[config.mk]
export PLATFORM = ihp-sg13g2
export DESIGN_NAME = fft_bitrev_loader_flat
export DESIGN_NICKNAME = d
export VERILOG_FILES = /design/src/rtl/fft_bitrev_loader_if.sv /design/src/rtl/fft_bitrev_loader.sv /design/src/flat_wrapper.sv
export SDC_FILE = /design/constraint.sdc
export NUM_CORES = 1
export LEC_CHECK = 0
export BUFFER_PORTS_ARGS = -buffer_cell sg13g2_buf_1
export CORE_AREA = 30 30 147 150
export CTS_BUF_LIST = sg13g2_buf_8
export CTS_CLUSTER_SIZE = 5
export DETAILED_ROUTE_END_ITERATION = 12
export DIE_AREA = 0 0 177 180
export GPL_TIMING_DRIVEN = 0
export PLACE_DENSITY_LB_ADDON = 0.1
export SYNTH_ARGS = -nofsm -noshare
export SYNTH_HDL_FRONTEND = slang
export SYNTH_SLANG_ARGS = --single-unit
[constraint.sdc]
create_clock -name clk -period 0.9 [get_ports clk]
set_input_delay 0.045 -clock clk [delete_from_list [all_inputs] [get_ports clk]]
set_output_delay 0.045 -clock clk [all_outputs]
set_load 0.01 [all_outputs]
[src/rtl/fft_bitrev_loader_if.sv]
// rtl/fft_bitrev_loader_if.sv - sample-in / buffer-write / buffer-read bundle for fft_bitrev_loader
//
// Purpose: groups the loader's handshake and buffer-side signals.
// Signals:
//   in_valid, Re_in, Im_in            : input sample stream (producer -> loader)
//   in_ready                          : loader accepts a sample this cycle
//   load_data, invert_adr, Re_o, Im_o : buffer write strobe, bit-reversed address, write data
//   en_rd, rd_ptr, rd_angle_ptr       : buffer read enable, read address, twiddle select
//   frame_done, busy                  : end-of-frame pulse, READ-state indicator
// Modports: slave = loader side, master = producer/consumer side.
interface fft_bitrev_loader_if #(
  parameter int bit_width = 29,
  parameter int SIZE      = 4
);
  logic                        in_valid;
  logic signed [bit_width-1:0] Re_in;
  logic signed [bit_width-1:0] Im_in;
  logic                        in_ready;
  logic                        load_data;
  logic [SIZE-1:0]             invert_adr;
  logic signed [bit_width-1:0] Re_o;
  logic signed [bit_width-1:0] Im_o;
  logic                        en_rd;
  logic [SIZE-1:0]             rd_ptr;
  logic                        rd_angle_ptr;
  logic                        frame_done;
  logic                        busy;

  modport slave (
    input  in_valid, Re_in, Im_in,
    output in_ready, load_data, invert_adr, Re_o, Im_o,
           en_rd, rd_ptr, rd_angle_ptr, frame_done, busy
  );

  modport master (
    output in_valid, Re_in, Im_in,
    input  in_ready, load_data, invert_adr, Re_o, Im_o,
           en_rd, rd_ptr, rd_angle_ptr, frame_done, busy
  );
endinterface

[src/rtl/fft_bitrev_loader.sv]
// rtl/fft_bitrev_loader.sv - FFT input loader: bit-reversed buffer writes, radix-2 paired read-out
//
// Purpose: accepts N complex samples, writes each to the frame buffer at the
// bit-reversed index of its arrival order, then reads the buffer back N cycles
// in the order g+0, g+2, g+1, g+3 per group of four with a twiddle select.
// Ports:
//   clk          : single clock, rising edge
//   rst_n        : asynchronous active-low reset
//   bus          : fft_bitrev_loader_if.slave (sample input, buffer write, buffer read, status)
//   ovf_err      : only with LOADER_OVF_ERR_EN defined; sticky flag, set when a
//                  sample is offered while in_ready is low, cleared only by reset
// Configuration macro: LOADER_OVF_ERR_EN
module fft_bitrev_loader #(
  parameter int bit_width = 29,
  parameter int N         = 16,
  parameter int SIZE      = 4
) (
  input  logic               clk,
  input  logic               rst_n,
  fft_bitrev_loader_if.slave bus
`ifdef LOADER_OVF_ERR_EN
  ,
  output logic               ovf_err
`endif
);

  typedef enum logic {LOAD, READ} state_t;

  state_t          state, state_nxt;
  logic [SIZE-1:0] wr_cnt;
  // rd_cnt = 0 is the settle cycle that lets the last write land; 1..N are reads.
  logic [SIZE:0]   rd_cnt;
  logic [SIZE:0]   rd_cnt_m1;
  logic [SIZE-1:0] rd_idx;
  logic            accept;
  logic            rd_last;

  function automatic logic [SIZE-1:0] bit_rev(input logic [SIZE-1:0] a);
    logic [SIZE-1:0] r;
    for (int i = 0; i < SIZE; i++) begin
      r[i] = a[SIZE-1-i];
    end
    return r;
  endfunction

  assign rd_cnt_m1 = rd_cnt - {{SIZE{1'b0}}, 1'b1};
  assign rd_idx    = rd_cnt_m1[SIZE-1:0];
  assign rd_last   = (rd_cnt == (SIZE+1)'(N));

  always_ff @(posedge clk or negedge rst_n) begin
    if (!rst_n) begin
      state <= LOAD;
    end else begin
      state <= state_nxt;
    end
  end

  always_comb begin
    state_nxt        = state;
    bus.in_ready     = 1'b0;
    bus.busy         = 1'b0;
    bus.en_rd        = 1'b0;
    bus.rd_ptr       = '0;
    bus.rd_angle_ptr = 1'b0;
    accept           = 1'b0;
    case (state)
      LOAD: begin
        bus.in_ready = 1'b1;
        accept       = bus.in_valid;
        if (accept && (wr_cnt == SIZE'(N - 1))) begin
          state_nxt = READ;
        end
      end
      READ: begin
        bus.busy = 1'b1;
        if (rd_cnt != '0) begin
          bus.en_rd = 1'b1;
          // Swapping the two low index bits yields g+0, g+2, g+1, g+3;
          // the odd member of each butterfly pair takes the -j twiddle.
          bus.rd_ptr       = {rd_idx[SIZE-1:2], rd_idx[0], rd_idx[1]};
          bus.rd_angle_ptr = rd_idx[1];
        end
        if (rd_last) begin
          state_nxt = LOAD;
        end
      end
      default: state_nxt = LOAD;
    endcase
  end

  always_ff @(posedge clk or negedge rst_n) begin
    if (!rst_n) begin
      wr_cnt         <= '0;
      rd_cnt         <= '0;
      bus.load_data  <= 1'b0;
      bus.invert_adr <= '0;
      bus.Re_o       <= '0;
      bus.Im_o       <= '0;
      bus.frame_done <= 1'b0;
    end else begin
      bus.load_data  <= accept;
      bus.frame_done <= (state == READ) && rd_last;
      if (accept) begin
        bus.invert_adr <= bit_rev(wr_cnt);
        bus.Re_o       <= bus.Re_in;
        bus.Im_o       <= bus.Im_in;
        wr_cnt         <= wr_cnt + 1'b1;
      end
      if (state == READ && !rd_last) begin
        rd_cnt <= rd_cnt + 1'b1;
      end else begin
        rd_cnt <= '0;
      end
    end
  end

`ifdef LOADER_OVF_ERR_EN
  always_ff @(posedge clk or negedge rst_n) begin
    if (!rst_n) begin
      ovf_err <= 1'b0;
    end else if (bus.in_valid && !bus.in_ready) begin
      ovf_err <= 1'b1;
    end
  end
`endif

endmodule

[src/flat_wrapper.sv]
// flat-port wrapper written by rule: the top's interface ports become plain ports
module fft_bitrev_loader_flat 
#(
  parameter int bit_width = 29,
  parameter int N         = 16,
  parameter int SIZE      = 4
)
  (clk, rst_n, bus_in_valid, bus_Re_in, bus_Im_in, bus_in_ready, bus_load_data, bus_invert_adr, bus_Re_o, bus_Im_o, bus_en_rd, bus_rd_ptr, bus_rd_angle_ptr, bus_frame_done, bus_busy);
  fft_bitrev_loader_if #(.bit_width(bit_width), .SIZE(SIZE)) bus_i ();
  input  logic clk;
  input  logic rst_n;
  input wire logic [$bits(bus_i.in_valid)-1:0] bus_in_valid;
  input wire logic [$bits(bus_i.Re_in)-1:0] bus_Re_in;
  input wire logic [$bits(bus_i.Im_in)-1:0] bus_Im_in;
  output wire logic [$bits(bus_i.in_ready)-1:0] bus_in_ready;
  output wire logic [$bits(bus_i.load_data)-1:0] bus_load_data;
  output wire logic [$bits(bus_i.invert_adr)-1:0] bus_invert_adr;
  output wire logic [$bits(bus_i.Re_o)-1:0] bus_Re_o;
  output wire logic [$bits(bus_i.Im_o)-1:0] bus_Im_o;
  output wire logic [$bits(bus_i.en_rd)-1:0] bus_en_rd;
  output wire logic [$bits(bus_i.rd_ptr)-1:0] bus_rd_ptr;
  output wire logic [$bits(bus_i.rd_angle_ptr)-1:0] bus_rd_angle_ptr;
  output wire logic [$bits(bus_i.frame_done)-1:0] bus_frame_done;
  output wire logic [$bits(bus_i.busy)-1:0] bus_busy;
  assign bus_i.in_valid = bus_in_valid;
  assign bus_i.Re_in = bus_Re_in;
  assign bus_i.Im_in = bus_Im_in;
  assign bus_in_ready = bus_i.in_ready;
  assign bus_load_data = bus_i.load_data;
  assign bus_invert_adr = bus_i.invert_adr;
  assign bus_Re_o = bus_i.Re_o;
  assign bus_Im_o = bus_i.Im_o;
  assign bus_en_rd = bus_i.en_rd;
  assign bus_rd_ptr = bus_i.rd_ptr;
  assign bus_rd_angle_ptr = bus_i.rd_angle_ptr;
  assign bus_frame_done = bus_i.frame_done;
  assign bus_busy = bus_i.busy;
  fft_bitrev_loader #(.bit_width(bit_width), .N(N), .SIZE(SIZE)) u_core (.clk(clk), .rst_n(rst_n), .bus(bus_i));
endmodule
==> results of run 1 <==
==> layout make-up <==
| cell class | count | area, µm² | area share |
|---|---|---|---|
| buffer | 9 | 218 | 0.0285 |
| multi-input combinational | 99 | 1510 | 0.198 |
| clock buffer | 17 | 401 | 0.0524 |
| inverter | 5 | 29.0 | 0.00379 |
| clock inverter | 6 | 32.7 | 0.00427 |
| timing repair buffer | 191 | 1830 | 0.239 |
| sequential | 74 | 3630 | 0.475 |
==> cells by family (layout without fill, tap and decap cells) <==
| logic type | count (synthesis) | after routing | share of synthesized area |
|---|---|---|---|
| and+or+nand+nor | 22 | 22 | 0.0380 |
| DFF | 74 | 74 | 0.678 |
| xor gates and xnor gates | 7 | 7 | 0.0190 |
| muxes | 62 | 62 | 0.211 |
| buffers and inverters | 15 | 228 | 0.0404 |
| AOI/OAI and AO/OA | 8 | 8 | 0.0136 |
==> registers in the layout, indices dropped and copies added (netlist names) <==
signal                 flops
u_core.bus.Re_o           29
u_core.bus.Im_o           29
u_core.bus.load_data       1
u_core.bus.invert_adr      4
u_core.bus.frame_done      1
u_core.wr_cnt              4
u_core.state               1
u_core.rd_cnt              5
==> placed cells by master, fill, tap and decap left out <==
cell type and count:
nor4_1 1, buf_1 147, xnor2_1 4, nor3_1 1, nand2_1 3, inv_2 1
dfrbpq_2 5, or4_1 1, or3_1 1, dlygate4sd3_1 26, nor2b_1 1, mux2_1 62
and2_1 1, nand2b_1 1, nand3_1 3, inv_1 10, buf_8 22, o21ai_1 7
nor2b_2 1, nor2_1 5, nor2_2 1, a21oi_2 1, buf_16 6, buf_2 13
nand3b_1 1, dfrbpq_1 69, xor2_1 3, nand4_1 1, buf_4 3
==> worst register-to-register path, stage delays in order, from the launching register on <==
cell and delay, ns:
dfrbpq_2 0.19, buf_2 0.08, buf_8 0.08, or3_1 0.17, buf_2 0.09, o21ai_1 0.15, o21ai_1 0.07
==> what timing repair did <==
item,4_1_cts,5_1_grt
resized for setup,30,17
pin swaps,8,6
endpoints found under the setup margin,66,49
hold buffers,24,2
hold endpoints to repair,24,2
setup buffers,9,5
==> cell usage after synthesis, types with 3 or more instances <==
cell type,n
buf_8,4
o21ai_1,7
xor2_1,3
mux2_1,62
nand2_1,3
nand3_1,3
xnor2_1,4
dfrbpq_1,74
inv_1,5
buf_2,3
nor2_1,6
==> stage by stage <==
step	worst slack [ns]	util	total power [mW]
global placement	-1.17	0.461	9.78
global route	-0.262	0.560	13.1
detailed placement	-0.506	0.472	9.83
floorplan	0.0655	-	8.49
CTS	-0.242	0.545	12.4
finish	-0.175	0.560	12.5
==> routing by layer <==
layer   part of all wire  global-route usage  up-vias
Metal1                 -                   -     1138
Metal2              0.53               0.128      952
Metal3              0.47              0.0903       14
Metal4            0.0019                   0        0
Metal5                 0                   0        -
==> how the worst max path moves through the flow <==
stage | to | start | slack, ns
6_report | bus_rd_ptr[2] | u_core.rd_cnt[2] | -0.17
5_1_grt | bus_rd_ptr[2] | u_core.rd_cnt[2] | -0.26
4_1_cts | bus_rd_ptr[1] | u_core.rd_cnt[0] | -0.24
3_5_place_dp | u_core.bus.Re_o[15] | u_core.state | -0.51
3_3_place_gp | u_core.bus.Im_o[6] | rst_n | -1.17
2_1_floorplan | u_core.wr_cnt[3] | u_core.state | 0.07
==> power groups by stage <==
stage / Combinational [mW] / Sequential [mW] / Clock, mW
6_report: 3.49 / 6.77 / 2.25
2_1_floorplan: 1.49 / 7.00 / 0
3_3_place_gp: 2.97 / 6.81 / 0
3_5_place_dp: 3.03 / 6.80 / 0
4_1_cts: 3.36 / 6.78 / 2.29
5_1_grt: 3.79 / 6.89 / 2.42
==> metrics.txt, run 1 <==
PwrDens=1630 nW/µm²; worst skew pair latency=0.22 ns; IO Port Bufs=132; TritonCTS clock tree=done; Taps Inserted=0; initial antenna violation count=0; Static Leak=441 nW; worst hold endpoint=u_core.bus.Re_o[21]; aggregate routed wire length=12800 µm; Final min period=around 1.1 ns; Critical Path RT=0.85 ns; Reg2Reg Launch Point=u_core.rd_cnt[0]; switching pwr=roughly 2.8 mW; Area Growth Syn to Fin=43.2%; CP arrival=1.03 ns; DRT iter0 DRCs=70; Warnings, synthesis=1; Setup Skew=0.00288 ns; Slew Limit Headroom=0.905; CP max-delay cell=or4_1; share of post-route cells with drive strength above 1=0.132; failing checks=max-fanout violations, negative setup slack; syn_nets=249; worst-margin pin slew=0.238 ns; total CTS buffers=17; first-pass GRT wire length=about 18000 µm; synth unique cells=25; RSZ-0062 raised after global routing=yes; Post-DP HPWL=9930 µm; Crit path depth=5; Nets=458; Root Driver=buf_8; clock network power share=0.180; register area share after synthesis=0.678; Cell Rows=31; Int Pwr=9.70 mW; die height=between 150 and 200 µm; final hold viol count=0; hold_ws=about 0.015 ns; Placed Area=6450 µm²; GRT overflow=0; Via density=roughly 5.2; Total Negative Setup Slacks=-1.02 ns; Worst Min Path Start=bus_Re_in[21]; die area=between 30000 and 40000 µm²; Synth top area share=0.678; max-fanout violation count=1; Max IR drop VDD=0.0112 V; buffer and inverter count on the worst path=2; htree depth=4; Post-route DRC=0; Worst R2R Setup Slack=-0.04 ns; DR vias=about 2100; CTS max path bufs=2; Main synth FF type=dfrbpq_1; DR WL Metal3=6000 µm; core area=~14000 µm²; largest area contributor in the netlist=dfrbpq_1; max-slew violations=0; Hold Crit Depth=2; GR Util All Layers=0.0537; sequential power share=0.542; vias in the first global route=2302; clock slew at reported path FFs=0.03 ns; RR Endpoint=u_core.state; FMAX=930 MHz; slowest stage delay, CP=roughly 0.21 ns; Combinational Power Share=0.279; #FFs+latches synth=74; largest net degree at the start of global routing=17; Antenna Cells=0; synthesized instance count=188; Starting Density=0.391; cells on worst reg2reg path=6; Hold Path Class=input pin to register; Detail Route Antenna Nets=0; Crit Path Class=register to output port; final setup fails=8; clk sink count=74; Fill cells=between 700 and 800; CP Launch Type=register; Routed WL per cell=between 30 and 40 µm; fin cells=401; setup ws final=-0.175 ns; post-layout instance area=7650 µm²; Worst Setup End Kind=output port; switching part of the total power=0.225; Metal4 WL=roughly 25 µm; I/O pins=133; RD Place Congestion=0.552; Max Cap Viol=0; Metal2 WL=6820 µm; Die X=177 µm; DRT Pass-1 Iters=4; cells along the critical path=or4_1 -> o21ai_1 -> buf_1 -> a21oi_2 -> buf_2; Inst Count DP=340; top post-synthesis cells by area=dfrbpq_1 68%, mux2_1 21%, buf_8 1.8%, o21ai_1 1.2%, xnor2_1 1.1%; Post-Syn Area per Cell=28.4 µm²; Crit path max-delay family=simple AND/OR/NAND/NOR gates; Worst Path Max Fanout=4; crit share post-route=1.19; Post-Syn Area=~5300 µm²; status=finished with violations
Note: power is estimated with default switching activity, not from simulation.
==> run 2: changes to the inputs <==
--- a/config.mk
+++ b/config.mk
@@ -5,12 +5,13 @@
 export SDC_FILE = /design/constraint.sdc
 export NUM_CORES = 1
 export LEC_CHECK = 0
+export ABC_AREA = 1
 export BUFFER_PORTS_ARGS = -buffer_cell sg13g2_buf_1
-export CORE_AREA = 30 30 147 150
+export CORE_AREA = 30 30 146 149
 export CTS_BUF_LIST = sg13g2_buf_8
 export CTS_CLUSTER_SIZE = 5
 export DETAILED_ROUTE_END_ITERATION = 12
-export DIE_AREA = 0 0 177 180
+export DIE_AREA = 0 0 176 179
 export GPL_TIMING_DRIVEN = 0
 export PLACE_DENSITY_LB_ADDON = 0.1
 export SYNTH_ARGS = -nofsm -noshare
==> run 2 against run 1 <==
The flow finishes with violations (max-fanout violations). Worst setup slack better by 0.19 ns. Synthesized area down 1.2%. Via count about the same. Worst hold slack worse by 0.0038 ns. Die area down 1.1%. Synthesized cell count up 4.3%. Global-route usage up 0.065 points. Non-clock buffer count up 15. Count of clock-buffer cells in the layout unchanged. Wire length down 0.60%. Register-to-register slack better by 0.10 ns. Critical path type unchanged. Largest cell class unchanged. Highest routed layer unchanged.
==> metrics.txt, run 2 <==
Max Cap Viol=0; Placed Area=about 6400 µm²; Hold Path Class=input pin to register; Detail Route Antenna Nets=0; Warnings, synthesis=1; Final min period=a little under 0.9 ns; register area share after synthesis=0.687; Critical Path RT=0.85 ns; Starting Density=0.389; top post-synthesis cells by area=dfrbpq_1 69%, mux2_1 20%, nand2_1 1.5%, nor2_1 1.5%, xnor2_1 1.4%; clock slew at reported path FFs=around 0.030 ns; CP arrival=0.84 ns; vias in the first global route=2394; status=finished with violations; die area=31500 µm²; fin cells=426; Taps Inserted=0; Antenna Cells=0; Worst Setup End Kind=output port; share of post-route cells with drive strength above 1=0.113; Area Growth Syn to Fin=49.6%; worst skew pair latency=0.22 ns; DRT iter0 DRCs=51; most common cell after layout, fill and taps aside=buf_1; Metal4 WL=7 µm; Nets=between 400 and 500; worst-margin pin slew=0.239 ns; largest area contributor in the netlist=dfrbpq_1; I/O pins=about 130; DR WL Metal3=5400 µm; Setup Skew=0.00489 ns; max-fanout violation count=1; GRT overflow=0; total CTS buffers=17; max-slew violations=0; PwrDens=1570 nW/µm²; core area=13600 µm²; aggregate routed wire length=between 10000 and 15000 µm; Post-Syn Area per Cell=26.9 µm²; CTS max path bufs=2; leading cell types in the layout, fill and taps excluded=149 x buf_1, 72 x dfrbpq_1, 58 x mux2_1; cells along the critical path=nor2_2 -> buf_2 -> nand2_1 -> nand2_1 -> a21oi_1 -> buf_2; Max IR drop VDD=0.0179 V; Post-Place Setup Slack=-0.505 ns; Static Leak=427 nW; first-pass GRT wire length=18000 µm; synth unique cells=22; Hold Crit Depth=2; buffer and inverter count on the worst path=2; IO Port Bufs=132; slowest stage delay, CP=0.19 ns; post-layout instance area=7890 µm²; Crit path max-delay family=buffers and inverters; Via density=4.94; syn_nets=257; final setup fails=0; Crit path depth=6; crit share post-route=0.987; TritonCTS clock tree=done; setup ws final=roughly 0.012 ns; FMAX=around 1100 MHz; clk sink count=74; CP max-delay cell=dfrbpq_2; Main synth FF type=dfrbpq_1; Root Driver=buf_8; RSZ-0062 raised after global routing=yes; Synth top area share=0.687; most common cell in the netlist=dfrbpq_1; failing checks=max-fanout violations; Cell Rows=31; commonest cells in the netlist=74 x dfrbpq_1, 58 x mux2_1, 11 x nand2_1, 11 x nor2_1, 9 x inv_1; synthesized instance count=196; initial antenna violation count=0; Worst Path Max Fanout=4; #FFs+latches synth=74; Post-Syn Area=5280 µm²; DRT Pass-1 Iters=4; GR Util All Layers=0.0543; Die X=176 µm; Total Negative Setup Slacks=0 ns; Crit Path Class=register to output port; top flop regs=u_core.bus.Im_o: 29 flops, u_core.bus.Re_o: 29 flops, u_core.rd_cnt: 5 flops; die height=179 µm; htree depth=4; Routed WL per cell=30.0 µm; Post-DP HPWL=between 9000 and 10000 µm; largest net degree at the start of global routing=17; Metal2 WL=approximately 7400 µm; RD Place Congestion=0.579; Post-route DRC=0; final hold viol count=0; Inst Count DP=346; Slew Limit Headroom=0.905; CP Launch Type=register; cells on worst reg2reg path=6; DR vias=2106
[run 2: cell count changes in the layout (fill, tap and decap cells not counted), moves of 3 or more]
cell,before,now
nor2_1,5,10
dfrbpq_2,5,2
o21ai_1,7,4
nand2_2,0,4
buf_4,3,0
mux2_1,62,58
dlygate4sd3_1,26,45
nand2_1,3,8
inv_1,10,14
dfrbpq_1,69,72
[run 2: per-stage QoR]
stage                     total power [mW]  hold slack [ns]  utilization
after detailed placement              9.78            0.237        0.470
final                                 12.4           0.0109        0.582
after floorplan                       8.42            0.142            -
after CTS                             12.5        0.0000538        0.560
after global placement                9.73            0.236        0.460
after global routing                  13.1         0.000985        0.582
[run 2: path summary, 6_finish.rpt]
| path | from | endpoint | slack (ns) |
|---|---|---|---|
| max | u_core.rd_cnt[0] | bus_rd_ptr[3] | 0.01 |
| min | bus_Im_in[4] | u_core.bus.Im_o[4] | 0.01 |
| max reg2reg | u_core.state | u_core.bus.Im_o[10] | 0.06 |
| min reg2reg | u_core.bus.invert_adr[2] | u_core.bus.invert_adr[2] | 0.29 |
| max in group asynchronous | rst_n | u_core.bus.Im_o[21] | 0.09 |
| min in group asynchronous | rst_n | u_core.rd_cnt[0] | 0.23 |
[run 2: report_power, final]
group          internal [mW]  switching, mW
clock                   1.39          0.841
combinational           1.90           1.50
sequential              6.35          0.431
[run 2: worst register-to-register path, stage by stage, from the launching register on]
cell and delay (ns):
dfrbpq_2 0.19, inv_4 0.03, nand2_2 0.09, buf_1 0.09, buf_2 0.10, buf_8 0.10
mux2_1 0.13
[run 2: final cells by class]
class | instances | area, µm²
clock buffer | 17 | 401
clock inverter | 6 | 32.7
fill | 665 | 5660
sequential | 74 | 3630
multi-input combinational | 104 | 1490
timing repair buffer | 209 | 2100
buffer | 6 | 178
inverter | 10 | 61.7
[run 2: metal layers]
| metal | share of wire | vias up | global-route usage |
|---|---|---|---|
| Metal1 | - | 1188 | - |
| Metal2 | 0.58 | 914 | 0.138 |
| Metal3 | 0.42 | 4 | 0.0856 |
| Metal4 | 0.00055 | 0 | 0 |
| Metal5 | 0 | - | 0 |
[run 2: repair_timing]
| item | in CTS | in global routing |
|---|---|---|
| hold buffers | 27 | 18 |
| setup buffers | 12 | 3 |
| setup endpoints to repair | 63 | 54 |
| hold endpoints to repair | 27 | 18 |
| gates resized for setup | 34 | 11 |
| pin swaps | 3 | 4 |
[run 2: cell families after synthesis]
family,after synthesis,synth area share
flops,74,0.687
buf+inv,18,0.0340
xor+xnor,6,0.0165
mux,58,0.199
compound gates,6,0.0110
simple gates,34,0.0523
==> run 3: changes to the inputs <==
--- a/config.mk
+++ b/config.mk
@@ -7,11 +7,11 @@
 export LEC_CHECK = 0
 export ABC_AREA = 1
 export BUFFER_PORTS_ARGS = -buffer_cell sg13g2_buf_1
-export CORE_AREA = 30 30 146 149
+export CORE_AREA = 30 30 160 137
 export CTS_BUF_LIST = sg13g2_buf_8
 export CTS_CLUSTER_SIZE = 5
 export DETAILED_ROUTE_END_ITERATION = 12
-export DIE_AREA = 0 0 176 179
+export DIE_AREA = 0 0 190 167
 export GPL_TIMING_DRIVEN = 0
 export PLACE_DENSITY_LB_ADDON = 0.1
 export SYNTH_ARGS = -nofsm -noshare
==> run 3 against run 2 <==
The run ends with max-fanout violations, negative setup slack unresolved. Critical path depth did not move. Via count hardly changed. Combinational power increased by 2%. Final cell count down 2.3%. Register-to-register slack worse by 0.02 ns. Power up 0.80%. Worst setup slack lost 0.066 ns. Critical endpoint is now bus_rd_ptr[0]. Largest cell class unchanged.
==> metrics.txt, run 3 (synthesis gave the netlist of run 2 again) <==
status=finished with violations; failing checks=max-fanout violations, negative setup slack; Metal4 WL=4 µm; Crit path max-delay family=simple AND/OR/NAND/NOR gates; Int Pwr=9.66 mW; CP max-delay cell=dfrbpq_2; Routed WL per cell=slightly above 30 µm; Post-DP HPWL=between 9000 and 10000 µm; cell mode on critical path=nor2_2; largest net degree at the start of global routing=17; clock slew at reported path FFs=0.03 ns; Nets=roughly 470; IO Port Bufs=approximately 130; Detail Route Antenna Nets=0; setup ws final=-0.0537 ns; CP Launch Type=register; die area=between 30000 and 40000 µm²; Worst R2R Setup Slack=0.04 ns; Max Cap Viol=0; CP arrival=0.91 ns; Cell Rows=28; Via density=5.06; Post-route DRC=0; worst skew pair latency=0.22 ns; switching part of the total power=0.228; Die X=between 150 and 200 µm; Placed Area=6380 µm²; clk sink count=74; Slew Limit Headroom=0.903; GR Util All Layers=0.0554; total CTS buffers=17; hold_ws=0.0120 ns; Final min period=roughly 0.95 ns; sequential power share=0.542; buffer and inverter count on the worst path=2; PwrDens=roughly 1600 nW/µm²; Antenna Cells=0; DR vias=2107; most common cell after layout, fill and taps aside=buf_1; post-layout instance area=between 7000 and 8000 µm²; Worst Min Path Start=bus_Re_in[10]; final setup fails=4; Metal2 WL=7130 µm; max layer used=Metal4; cells along the critical path=nor2_2 -> nand4_1 -> nand2_2 -> nor2_2 -> buf_1 -> buf_2; max-slew violations=0; Taps Inserted=0; GRT overflow=0; worst hold endpoint=u_core.bus.Re_o[10]; RD Place Congestion=around 0.56; Crit Path Class=register to output port; Area Growth Syn to Fin=46.3%; Static Leak=about 440 nW; DRT iter0 DRCs=between 90 and 100; slowest stage delay, CP=0.19 ns; Total Negative Setup Slacks=-0.126 ns; clock network power share=0.180; fin cells=416; top flop regs=u_core.bus.Im_o: 29 flops, u_core.bus.Re_o: 29 flops, u_core.rd_cnt: 5 flops; first-pass GRT wire length=18900 µm; DR WL Metal3=5550 µm; Reg2Reg Launch Point=u_core.state; cells on worst reg2reg path=6; share of post-route cells with drive strength above 1=0.127; Critical Path RT=0.85 ns; leading cell types in the layout, fill and taps excluded=154 x buf_1, 72 x dfrbpq_1, 58 x mux2_1; RR Endpoint=u_core.bus.Re_o[15]; FMAX=1050 MHz; die height=167 µm; Setup Skew=0.00491 ns; Max IR drop VDD=0.0173 V; max-fanout violation count=1; RSZ-0062 raised after global routing=yes; Combinational Power Share=0.278; crit share post-route=1.06; Worst Path Max Fanout=5; core area=between 10000 and 15000 µm²; DRT Pass-1 Iters=3; I/O pins=133; Starting Density=0.385; htree depth=4; vias in the first global route=2461; aggregate routed wire length=12700 µm; worst-margin pin slew=0.242 ns; switching pwr=between 2 and 3 mW; Worst Setup End Kind=output port; Hold Path Class=input pin to register; CTS max path bufs=2; initial antenna violation count=0; final hold viol count=0; Crit path depth=6; Inst Count DP=348; Root Driver=buf_8; Hold Crit Depth=2; TritonCTS clock tree=done
-- run 3: changes by cell type in the layout (fill, tap and decap cells not counted) --
cell,change
a21oi_1,-1
buf_8,+1
nor2_2,+3
buf_2,-2
dlygate4sd3_1,-16
buf_1,+5
nor2_1,-3
buf_4,+2
a21oi_2,+1
-- run 3: layout make-up --
class / instances / area, µm²
clock inverter: 6 / 32.7
fill: 730 / 6000
clock buffer: 17 / 401
sequential: 74 / 3630
multi-input combinational: 104 / 1500
inverter: 10 / 61.7
buffer: 6 / 176
timing repair buffer: 199 / 1920
-- run 3: how the worst max path moves through the flow --
stage	end	from	slack, ns
5_1_grt	bus_rd_ptr[0]	u_core.rd_cnt[0]	-0.12
6_report	bus_rd_ptr[0]	u_core.rd_cnt[0]	-0.05
3_5_place_dp	u_core.bus.Re_o[19]	u_core.state	-0.52
4_1_cts	bus_rd_ptr[0]	u_core.rd_cnt[1]	-0.06
2_1_floorplan	u_core.bus.Re_o[10]	u_core.state	0.07
3_3_place_gp	u_core.bus.Re_o[9]	rst_n	-1.19
-- run 3: power by group through the flow --
| stage | logic, mW | registers (mW) | clock network (mW) |
|---|---|---|---|
| 3_3_place_gp | 2.90 | 6.84 | 0 |
| 4_1_cts | 3.57 | 6.80 | 2.30 |
| 6_report | 3.48 | 6.78 | 2.25 |
| 3_5_place_dp | 2.96 | 6.82 | 0 |
| 2_1_floorplan | 1.38 | 7.04 | 0 |
| 5_1_grt | 3.81 | 6.92 | 2.42 |
-- run 3: layer usage --
metal / up-vias / global-route usage
Metal1: 1160 / -
Metal2: 945 / 0.139
Metal3: 2 / 0.0885
Metal4: 0 / 0
Metal5: - / 0
-- run 3: worst reg2reg max path: stages, from the launching register on --
cell	delay [ns]
dfrbpq_2	0.19
inv_4	0.03
nand2_2	0.10
buf_8	0.13
buf_16	0.08
buf_16	0.07
mux2_1	0.13
-- run 3: stage by stage --
| step | power, mW | utilization | setup slack [ns] |
|---|---|---|---|
| after detailed placement | 9.78 | 0.465 | -0.525 |
| after floorplan | 8.42 | - | 0.0727 |
| after CTS | 12.7 | 0.556 | -0.0558 |
| final | 12.5 | 0.563 | -0.0537 |
| after global routing | 13.2 | 0.563 | -0.121 |
| after global placement | 9.74 | 0.455 | -1.19 |
-- run 3: repair_timing --
action | CTS | global route
setup endpoints to repair | 63 | 62
gates cloned | 0 | 0
setup buffers | 18 | 4
hold endpoints to repair | 22 | 7
hold buffers | 22 | 7
gates resized for setup | 42 | 7
pin swaps | 3 | 4
